<file path="src/rtl/main_mem_responder.sv">
// -----------------------------------------------------------------------------
// main_mem_responder
//   Slow backing-store model on the miss/refill side of direct_cmem. Serves
//   single-word reads (line refill) and writes (write-through), one request
//   in flight at a time. Every request spends a fixed LAT-cycle access window
//   before its response is presented and held until taken.
//
// Parameters
//   ADDR_W  word address width; the array holds 2**ADDR_W words
//   DATA_W  data word width
//   LAT     access wait cycles between accept and response (0 allowed)
//
// Ports
//   clk         in   rising-edge clock
//   rst         in   synchronous, active-low reset
//   req_valid   in   request present
//   req_ready   out  request can be accepted (high only in IDLE)
//   req_we      in   1 = write, 0 = read; sampled at accept
//   req_addr    in   word address; sampled at accept
//   req_wdata   in   write data; sampled at accept
//   resp_valid  out  response present; held until taken
//   resp_ready  in   requester takes the response
//   resp_rdata  out  read: array word; write: the data written
//   resp_we     out  req_we of the response being presented
//
// Optional feature (macro MAIN_MEM_STATS_EN)
//   rd_count    out  16-bit count of committed reads (wraps)
//   wr_count    out  16-bit count of committed writes (wraps)
// -----------------------------------------------------------------------------
module main_mem_responder #(
    parameter int ADDR_W = 6,
    parameter int DATA_W = 8,
    parameter int LAT    = 4
) (
    input  logic              clk,
    input  logic              rst,
    input  logic              req_valid,
    output logic              req_ready,
    input  logic              req_we,
    input  logic [ADDR_W-1:0] req_addr,
    input  logic [DATA_W-1:0] req_wdata,
    output logic              resp_valid,
    input  logic              resp_ready,
    output logic [DATA_W-1:0] resp_rdata,
    output logic              resp_we
`ifdef MAIN_MEM_STATS_EN
    ,
    output logic [15:0]       rd_count,
    output logic [15:0]       wr_count
`endif
);

    localparam int DEPTH = 1 << ADDR_W;
    localparam int CNT_W = (LAT > 1) ? $clog2(LAT) : 1;
    localparam logic [CNT_W-1:0] CNT_INIT = (LAT > 0) ? CNT_W'(LAT - 1) : '0;

    typedef enum logic [1:0] {
        S_IDLE,
        S_WAIT,
        S_RESP
    } state_t;

    state_t            state;
    logic [CNT_W-1:0]  cnt;
    logic              lat_we;
    logic [ADDR_W-1:0] lat_addr;
    logic [DATA_W-1:0] lat_wdata;
    logic [DATA_W-1:0] mem [DEPTH];

    logic              accept;
    logic              commit;
    logic              c_we;
    logic [ADDR_W-1:0] c_addr;
    logic [DATA_W-1:0] c_wdata;

    assign accept = req_valid && req_ready;

    // The commit edge is the one leaving for RESP. With LAT=0 that is the
    // accept edge itself, so the request fields are used straight from the
    // ports instead of the latched copies.
    always_comb begin
        // NOTE: every always_comb output gets a default first so no path
        // leaves it unassigned, which would otherwise infer a latch.
        commit  = 1'b0;
        c_we    = lat_we;
        c_addr  = lat_addr;
        c_wdata = lat_wdata;
        if (state == S_IDLE) begin
            c_we    = req_we;
            c_addr  = req_addr;
            c_wdata = req_wdata;
            commit  = accept && (LAT == 0);
        end else if (state == S_WAIT) begin
            commit  = (cnt == '0);
        end
    end

    // Control FSM with registered handshake outputs.
    always_ff @(posedge clk) begin
        // NOTE: sequential state uses non-blocking assignments only, so every
        // register samples the pre-edge values regardless of statement order.
        if (!rst) begin
            state      <= S_IDLE;
            cnt        <= '0;
            req_ready  <= 1'b1;
            resp_valid <= 1'b0;
            resp_rdata <= '0;
            resp_we    <= 1'b0;
            lat_we     <= 1'b0;
            lat_addr   <= '0;
            lat_wdata  <= '0;
        end else begin
            case (state)
                S_IDLE: begin
                    if (accept) begin
                        lat_we    <= req_we;
                        lat_addr  <= req_addr;
                        lat_wdata <= req_wdata;
                        req_ready <= 1'b0;
                        if (LAT == 0) begin
                            state      <= S_RESP;
                            resp_valid <= 1'b1;
                        end else begin
                            state <= S_WAIT;
                            cnt   <= CNT_INIT;
                        end
                    end
                end
                S_WAIT: begin
                    if (cnt != '0) begin
                        cnt <= cnt - 1'b1;
                    end else begin
                        state      <= S_RESP;
                        resp_valid <= 1'b1;
                    end
                end
                S_RESP: begin
                    // req_ready only rises here, so a new request can be
                    // accepted on the edge after the handshake, never on it.
                    if (resp_ready) begin
                        state      <= S_IDLE;
                        resp_valid <= 1'b0;
                        req_ready  <= 1'b1;
                    end
                end
                default: begin
                    state <= S_IDLE;
                end
            endcase

            if (commit) begin
                resp_we    <= c_we;
                resp_rdata <= c_we ? c_wdata : mem[c_addr];
            end
        end
    end

    // Storage array. Writes land only at the commit edge, so a reset during
    // WAIT drops an uncommitted write.
    always_ff @(posedge clk) begin
        // NOTE: this array is register-based and cleared word by word on
        // reset; a RAM macro could not be reset this way.
        if (!rst) begin
            for (int i = 0; i < DEPTH; i++) begin
                mem[i] <= '0;
            end
        end else if (commit && c_we) begin
            mem[c_addr] <= c_wdata;
        end
    end

`ifdef MAIN_MEM_STATS_EN
    // Counters advance only at commit, so abandoned transactions are not seen.
    always_ff @(posedge clk) begin
        if (!rst) begin
            rd_count <= '0;
            wr_count <= '0;
        end else if (commit) begin
            if (c_we) begin
                wr_count <= wr_count + 16'd1;
            end else begin
                rd_count <= rd_count + 16'd1;
            end
        end
    end
`endif

endmodule
</file>
<file path="config.mk">
export PLATFORM = asap7
export DESIGN_NAME = main_mem_responder
export DESIGN_NICKNAME = d
export VERILOG_FILES = /design/src/rtl/main_mem_responder.sv
export SDC_FILE = /design/constraint.sdc
export NUM_CORES = 1
export LEC_CHECK = 0
export BUFFER_PORTS_ARGS = -buffer_cell BUFx3_ASAP7_75t_R
export CELL_PAD_IN_SITES_DETAIL_PLACEMENT = 0
export CELL_PAD_IN_SITES_GLOBAL_PLACEMENT = 1
export CORE_ASPECT_RATIO = 0.75
export CORE_MARGIN = 1
export CORE_UTILIZATION = 40
export CORNER = TC
export CTS_CLUSTER_DIAMETER = 8
export CTS_CLUSTER_SIZE = 10
export DETAILED_ROUTE_END_ITERATION = 10
export PLACE_DENSITY = 0.67
export SLEW_MARGIN = 30
export SYNTH_ARGS = -nofsm -noshare
export SYNTH_HDL_FRONTEND = slang
export SYNTH_SLANG_ARGS = --single-unit
</file>
<file path="constraint.sdc">
# times in ps, capacitances in fF
create_clock -name clk -period 360 [get_ports clk]
set_input_delay 72 -clock clk [delete_from_list [all_inputs] [get_ports clk]]
set_output_delay 72 -clock clk [all_outputs]
set_load 2 [all_outputs]
</file>
==> results of run 1 <==
metal layers:
layer  vias up  share of wire, %  routed length (um)  GRT usage (%)
M7           -                 0                   0              0
M6           0              0.23                  33              0
M5          19               2.6                 369          2.488
M4         348                17                2405          7.001
M3        3309                43                6143          27.18
M2       18450                37                5258          36.83
M1       11530                 -                   -              -
power by group:
part,internal (mW),leakage [nW],switching [mW],total (mW)
combinational,0.380,322,0.559,0.940
clock,1.16,31.5,0.749,1.91
sequential,1.82,119,0.00931,1.82
total,3.35,472,1.32,4.67
how the worst min path moves through the flow:
stage                  start       endpoint  slack [ps]  depth (start not counted)
2_1_floorplan  resp_rdata[0]  resp_rdata[0]          51                          1
3_3_place_gp   resp_rdata[1]  resp_rdata[1]          63                          1
3_5_place_dp   resp_rdata[7]  resp_rdata[7]          61                          1
4_1_cts            req_valid      req_ready           4                          4
5_1_grt            req_valid      req_ready           3                          4
6_report           req_valid      req_ready          10                          4
registers in the layout, indices dropped and copies added, names as in the netlist:
register / cells
mem: 512
lat_wdata: 8
resp_rdata: 8
lat_addr: 6
cnt: 2
state: 2
lat_we: 1
req_ready: 1
resp_valid: 1
resp_we: 1
per-stage QoR:
step / utilization [%] / TNS (ps) / power, mW
4_1_cts: 45.94 / -12038 / 4.631
6_report: 46.27 / -19864 / 4.671
5_1_grt: 46.27 / -23032 / 4.740
3_5_place_dp: 42.84 / -10707 / 2.705
3_3_place_gp: 42.84 / -9445 / 2.704
2_1_floorplan: - / -450.5 / 2.389
Yosys cell counts:
cell type | number | area share, %
AO21x2 | 2 | 0.053
OAI22x1 | 6 | 0.23
DFFHQNx1 | 542 | 41
AND4x1 | 41 | 1.1
OR4x1 | 36 | 0.96
OA211x2 | 65 | 2.0
AND2x4 | 4 | 0.15
AOI221x1 | 7 | 0.37
AO221x1 | 25 | 0.95
INVx1 | 537 | 6.1
BUFx2 | 226 | 4.3
NAND3x1 | 2 | 0.083
AO222x2 | 6 | 0.27
BUFx3 | 18 | 0.41
AND2x2 | 23 | 0.52
OAI21x1 | 7 | 0.21
AND5x1 | 2 | 0.061
AO22x1 | 16 | 0.55
AOI21x1 | 7 | 0.21
OR3x1 | 120 | 2.7
BUFx6f | 11 | 0.42
AO32x1 | 39 | 1.2
AOI22x1 | 41 | 1.6
NAND2x1 | 40 | 0.91
OA22x2 | 13 | 0.49
OA33x2 | 13 | 0.49
AND3x1 | 636 | 14
AO21x1 | 589 | 13
OA31x2 | 12 | 0.68
OR5x1 | 1 | 0.030
OR2x2 | 11 | 0.25
NAND2x2 | 3 | 0.11
OA222x2 | 23 | 1.0
AO31x2 | 16 | 0.97
AOI211x1 | 6 | 0.27
AO211x2 | 8 | 0.49
NOR2x1 | 5 | 0.11
OA21x2 | 32 | 0.85
worst reg2reg max path, stage delays in order (launching register included):
cell and delay [ps]:
DFFHQNx1 53, BUFx6f 26, BUFx3 23, NAND3x2 24, BUFx6f 34, BUFx3 50
AND3x1 28, AO21x1 16, OA22x2 28, AO31x2 29, AND4x1 41, AND5x1 45
OAI22x1 14
repair_timing:
item,4_1_cts,5_1_grt
setup buffers,43,5
cloned,5,1
endpoints found under the hold margin,14,0
pin swaps,400,132
hold buffers,13,0
gates resized for setup,146,30
setup endpoints to repair,520,522
kinds of logic after synthesis:
group | Yosys count
AND/OR/NAND/NOR | 924
flip-flops | 542
AO/OA/AOI/OAI | 933
buffers and inverters | 792
layout make-up:
type	count	area, sq um	share of cell area, %
Inverter	537	23.50	5.316
Tap cell	248	7.232	1.636
Clock inverter	4	0.4228	0.09563
Timing Repair Buffer	409	46.32	10.48
Clock buffer	65	19.62	4.439
Multi-Input combinational cell	1858	187.0	42.29
Sequential cell	542	158.0	35.75
==> summary.txt, run 1 <==
Run status
  • Status: finished with violations
  • Failing checks: setup timing

Final layout
  • Fill count: between 4000 and 5000
  • Final #Nets: between 3000 and 4000
  • Non-Filler Instances: 3663
  • Commonest non-fill, non-tap cell in the layout: AND3x1
  • # diodes: 0
  • Post-route design area: about 440 sq um
  • Share of cells above drive strength 1: a little under a quarter
  • Most frequent cells in the layout: AND3x1, AO21x1, DFFHQNx1
  • Layout area overhead: 14.92%

Pwr
  • Static Leakage: around 470 nW
  • VDD IR max: between 5 and 6 mV
  • Power Dens Cells: 10560 nW/um^2

Floorplanning
  • DIE AREA: around 1100 sq um
  • Die height: between 20 and 30 um
  • Starting Density: a little over 40%
  • Row Count: 99
  • IO Count: 30
  • Die width: about 38 um
  • Core area: approximately 960 sq um

GRT
  • Largest net degree at the start of global routing: approximately 130
  • First-pass GRT wire length: roughly 19000 um
  • GRT Total Usage: about 15%
  • GR Overflow Total: 0
  • Vias in the first global route: between 20000 and 30000

Timing
  • Fin Hold WS: about 9.7 ps
  • Max Fclk: around 2300 MHz
  • Slew HR: between 20% and 30%
  • RSZ-0062 raised after global routing: true
  • Final Skew: 14.16 ps
  • Final period util: 118.6%
  • Slew @ Worst Pin: roughly 230 ps
  • Hold Vio Cnt, Final: 0
  • Finish-stage setup viols: 520
  • Slew Limit Fails: 0
  • Setup WS post-layout: -67.03 ps
  • Fin crit period: around 430 ps

Placed design
  • Inst Count DP: 3525
  • Post-DP Area: a little over 400 sq um
  • Port Buf Inserts: 29
  • HPWL after DPL: 9934 um
  • GP Congestion: roughly 0.66
  • Pre-CTS WS: -62.52 ps

Flow run
  • MaxCap Viol Count: 0

Clocking
  • CTS tree: built
  • CTS buffer count: 61
  • Worst skew pair latency: around 110 ps
  • Clock slew at reported path FFs: around 13 ps
  • Clk sinks: about 540
  • Root buf cell: BUFx8
  • H-tree depth: 2
  • Clk buf depth: 3

Synth
  • Post-synthesis compound-gate area fraction: about a quarter
  • Synth Cell Area: just under 400 sq um
  • Largest family of logic cells by synthesized area: compound AO/OA/AOI/OAI gates
  • Post-synthesis sequential area ratio: ~41%
  • Count of state elements after synthesis: 542
  • Number of distinct library cells after synthesis: 38
  • Xor-xnor portion of the synthesized cell area: 0%
  • Simple-gate share of the synthesized area: 21.47%
  • Syn Area/Cell: about 0.12 sq um
  • Adder-cell share of the synthesized area: 0%
  • Syn_nets: 3210
  • Synth Instances: 3191
  • Ys Warns: 1

Drt
  • Routed Antenna Nets: 0
  • WL/cell: between 3 and 4 um
  • Total wire length: 14210 um
  • DRT iter0 DRCs: around 1000
  • DR pass1 iterations: 5
  • Post-route DRC violation count: 0
  • Post-DR vias/cell: between 9 and 10
  • DR vias: 33650

Worst setup path
  • WP depth: 12
  • Reg2reg start: state[1]
  • Crit path kind: reg2reg
  • Worst Path Buf+Inv: 4
  • Worst Setup EP: resp_rdata[6]
  • CP max FO: 18
  • Critical Path AT: slightly above 500 ps
  • Critical Path Sink Type: flip-flop
  • Largest delay share family, worst path: simple AND/OR/NAND/NOR gates
  • Critical R2R Capture: resp_rdata[6]
  • Worst r2r path cells: 12
  • CP startpoint: state[1]
  • CP Launch Type: flip-flop
  • Reg2reg setup slack: -67 ps
  • CP max-delay cell: DFFHQNx1
  • Worst-path cell chain: BUFx6f -> BUFx3 -> NAND3x2 -> BUFx6f -> BUFx3 -> AND3x1 -> AO21x1 -> OA22x2 -> AO31x2 -> AND4x1 -> AND5x1 -> OAI22x1
  • Req. time, crit path: roughly 450 ps
  • Peak per-stage delay on the critical path: 53 ps

Min path
  • Worst min-delay path class: in2reg
Power figures use the tool's default switching activity.
==> run 2: changes to the inputs <==
--- a/config.mk
+++ b/config.mk
@@ -15,7 +15,7 @@
 export CTS_CLUSTER_DIAMETER = 8
 export CTS_CLUSTER_SIZE = 10
 export DETAILED_ROUTE_END_ITERATION = 10
-export PLACE_DENSITY = 0.67
+export PLACE_DENSITY = 0.79
 export SLEW_MARGIN = 30
 export SYNTH_ARGS = -nofsm -noshare
 export SYNTH_HDL_FRONTEND = slang
==> run 2 against run 1 <==
Against the previous run:
- the flow finishes with violations (slew limit, setup timing)
- routed wire length decreased by 7.7%
- sequential share of layout area up 0.21 points
- worst hold slack lost 3.5 ps
- core utilization shrank 0.26 points
- sequential power about the same
- fmax is 1.0% higher
- non-clock buffer count rose by 2
- global-route usage is 1.1 points lower
- cell count shrank 0.14%
- combinational power down 5.6%
- sequential cell count stayed put
- critical path depth increased by 1
- critical path type unchanged
- critical endpoint is now resp_rdata[5]
- largest power group unchanged
==> summary.txt, run 2 (synthesis results as in run 1) <==
Final layout
  • Top flop regs: mem: 512 flops, lat_wdata: 8 flops, resp_rdata: 8 flops
  • Layout area overhead: 14.27%
  • Max reg flops: 512
  • Commonest non-fill, non-tap cell in the layout: AND3x1
  • Most frequent cells in the layout: AND3x1, AO21x1, DFFHQNx1
  • # diodes: 0
  • Share of cells above drive strength 1: around a quarter
  • Final #Nets: about 3400
  • Non-Filler Instances: roughly 3700
  • Fill count: around 4600
  • Largest Register: mem

Floorplanning
  • Row Count: 99
  • IO Count: 30
  • Core area: approximately 960 sq um
  • Die height: around 29 um
  • Starting Density: between 40% and 50%
  • Die width: 37.81 um
  • DIE AREA: 1091 sq um

Worst setup path
  • Reg2reg start: state[0]
  • Worst-path cell chain: BUFx6f -> NAND2x2 -> BUFx6f -> BUFx6f -> OR3x1 -> AOI22x1 -> BUFx6f -> BUFx6f -> AO32x1 -> OR4x1 -> AO221x1 -> OR4x1 -> AO32x1
  • Critical Path AT: between 500 and 600 ps
  • WP depth: 13
  • CP most frequent cell: BUFx6f
  • Crit path kind: reg2reg
  • CP startpoint: state[0]
  • Peak per-stage delay on the critical path: slightly above 60 ps
  • Worst r2r path cells: 13
  • CP max-delay cell: DFFHQNx1
  • Largest delay share family, worst path: buffers and inverters
  • Req. time, crit path: approximately 460 ps
  • CP Launch Type: flip-flop
  • Worst Path Buf+Inv: 5
  • CP max FO: 8
  • Critical Path Sink Type: flip-flop

Min path
  • Worst min-delay path class: in2reg
  • HP Start: resp_ready
  • Hold depth: 3

Timing
  • Finish-stage setup viols: 520
  • Slew @ Worst Pin: approximately 320 ps
  • Fin crit period: 422.6 ps
  • Fin Hold WS: between 6 and 7 ps
  • Slew Limit Fails: 29
  • Hold Vio Cnt, Final: 0
  • TNS Setup: -17015 ps
  • Final Skew: between 10 and 15 ps
  • Final period util: 117.4%
  • RSZ-0062 raised after global routing: true
  • Max Fclk: between 2000 and 2500 MHz
  • Slew HR: -1.308%
  • Setup WS post-layout: -62.63 ps

Clocking
  • Root buf cell: BUFx8
  • H-tree depth: 2
  • CTS tree: built
  • Clk sinks: approximately 540
  • CTS buffer count: 60
  • Worst skew pair latency: ~110 ps
  • Clock slew at reported path FFs: 12 ps
  • Clk buf depth: 3

Pwr
  • VDD IR max: 4.505 mV
  • Power Dens Cells: ~10000 nW/um^2
  • Static Leakage: around 470 nW

Drt
  • DR WL M4: around 2600 um
  • DR vias: between 30000 and 40000
  • DRT iter0 DRCs: roughly 1200
  • Routed Antenna Nets: 0
  • WL M3: ~5500 um
  • WL/cell: 3.587 um
  • Post-DR vias/cell: between 8 and 9
  • Post-route DRC violation count: 0
  • M2 WL: roughly 4700 um
  • Total wire length: approximately 13000 um
  • DR pass1 iterations: 5

Placed design
  • Pre-CTS WS: -58.20 ps
  • Port Buf Inserts: 29
  • Inst Count DP: ~3600
  • GP Congestion: around 0.67
  • HPWL after DPL: slightly above 9000 um

GRT
  • Largest net degree at the start of global routing: between 200 and 250
  • First-pass GRT wire length: around 18000 um
  • Vias in the first global route: roughly 27000
  • GR Overflow Total: 0
  • GRT Total Usage: approximately 14%

Flow run
  • MaxCap Viol Count: 0

Run status
  • Status: finished with violations
  • Failing checks: slew limit, setup timing
## run 2: cell types whose count changed in the layout (fill, tap and decap cells not counted), sizes merged
cell / change
AND2: -1
INV: -4
## run 2: final cells by class
type                    count  area [sq um]  area share, %
multi-input cells        1857         185.5          42.21
flip-flops and latches    542         158.0          35.95
repair buffers            411         45.81          10.42
inverters                 537         23.49          5.343
clock buffers              63         19.48          4.431
well taps                 248         7.232          1.645
## run 2: power breakdown
| part | internal, mW | switching (mW) | leakage, nW | total, mW |
|---|---|---|---|---|
| Clock | 1.15 | 0.727 | 30.9 | 1.87 |
| Sequential | 1.82 | 0.00854 | 119 | 1.82 |
| Combinational | 0.353 | 0.534 | 321 | 0.887 |
## run 2: path summary, 6_finish.rpt
check | end | slack, ps
worst max-delay path | resp_rdata[5] | -63
worst min-delay path | state[1] | 6
worst max register to register | resp_rdata[5] | -63
worst min register to register | resp_rdata[7] | 63
## run 2: layer usage
layer | global-route usage [%] | part of all wire [%]
M7 | 0 | 0
M6 | 0.3414 | 0.38
M4 | 7.806 | 20
M2 | 34.47 | 36
M5 | 2.012 | 2.0
M3 | 23.88 | 42
## run 2: tightest hold or removal path: cells and delay by family
family | cells | cell delay (ps)
simple gates | 1 | 24
compound gates | 1 | 12
buf+inv | 1 | 14
## run 2: per-stage QoR
stage	instance area, sq um	utilization [%]	power [mW]
after global placement	412.3	43.15	2.697
after global routing	439.6	46.01	4.652
after floorplan	385.9	-	2.389
after CTS	436.9	45.72	4.541
after detailed placement	412.3	43.15	2.697
final	439.6	46.01	4.583
## run 2: repair_timing
action                                  in CTS  in global routing
setup buffers                               13                  5
hold buffers                                15                  0
endpoints found under the hold margin       13                  0
cloned                                       4                  1
pin swaps                                  249                 83
resized for setup                          118                 20
endpoints found under the setup margin     520                520
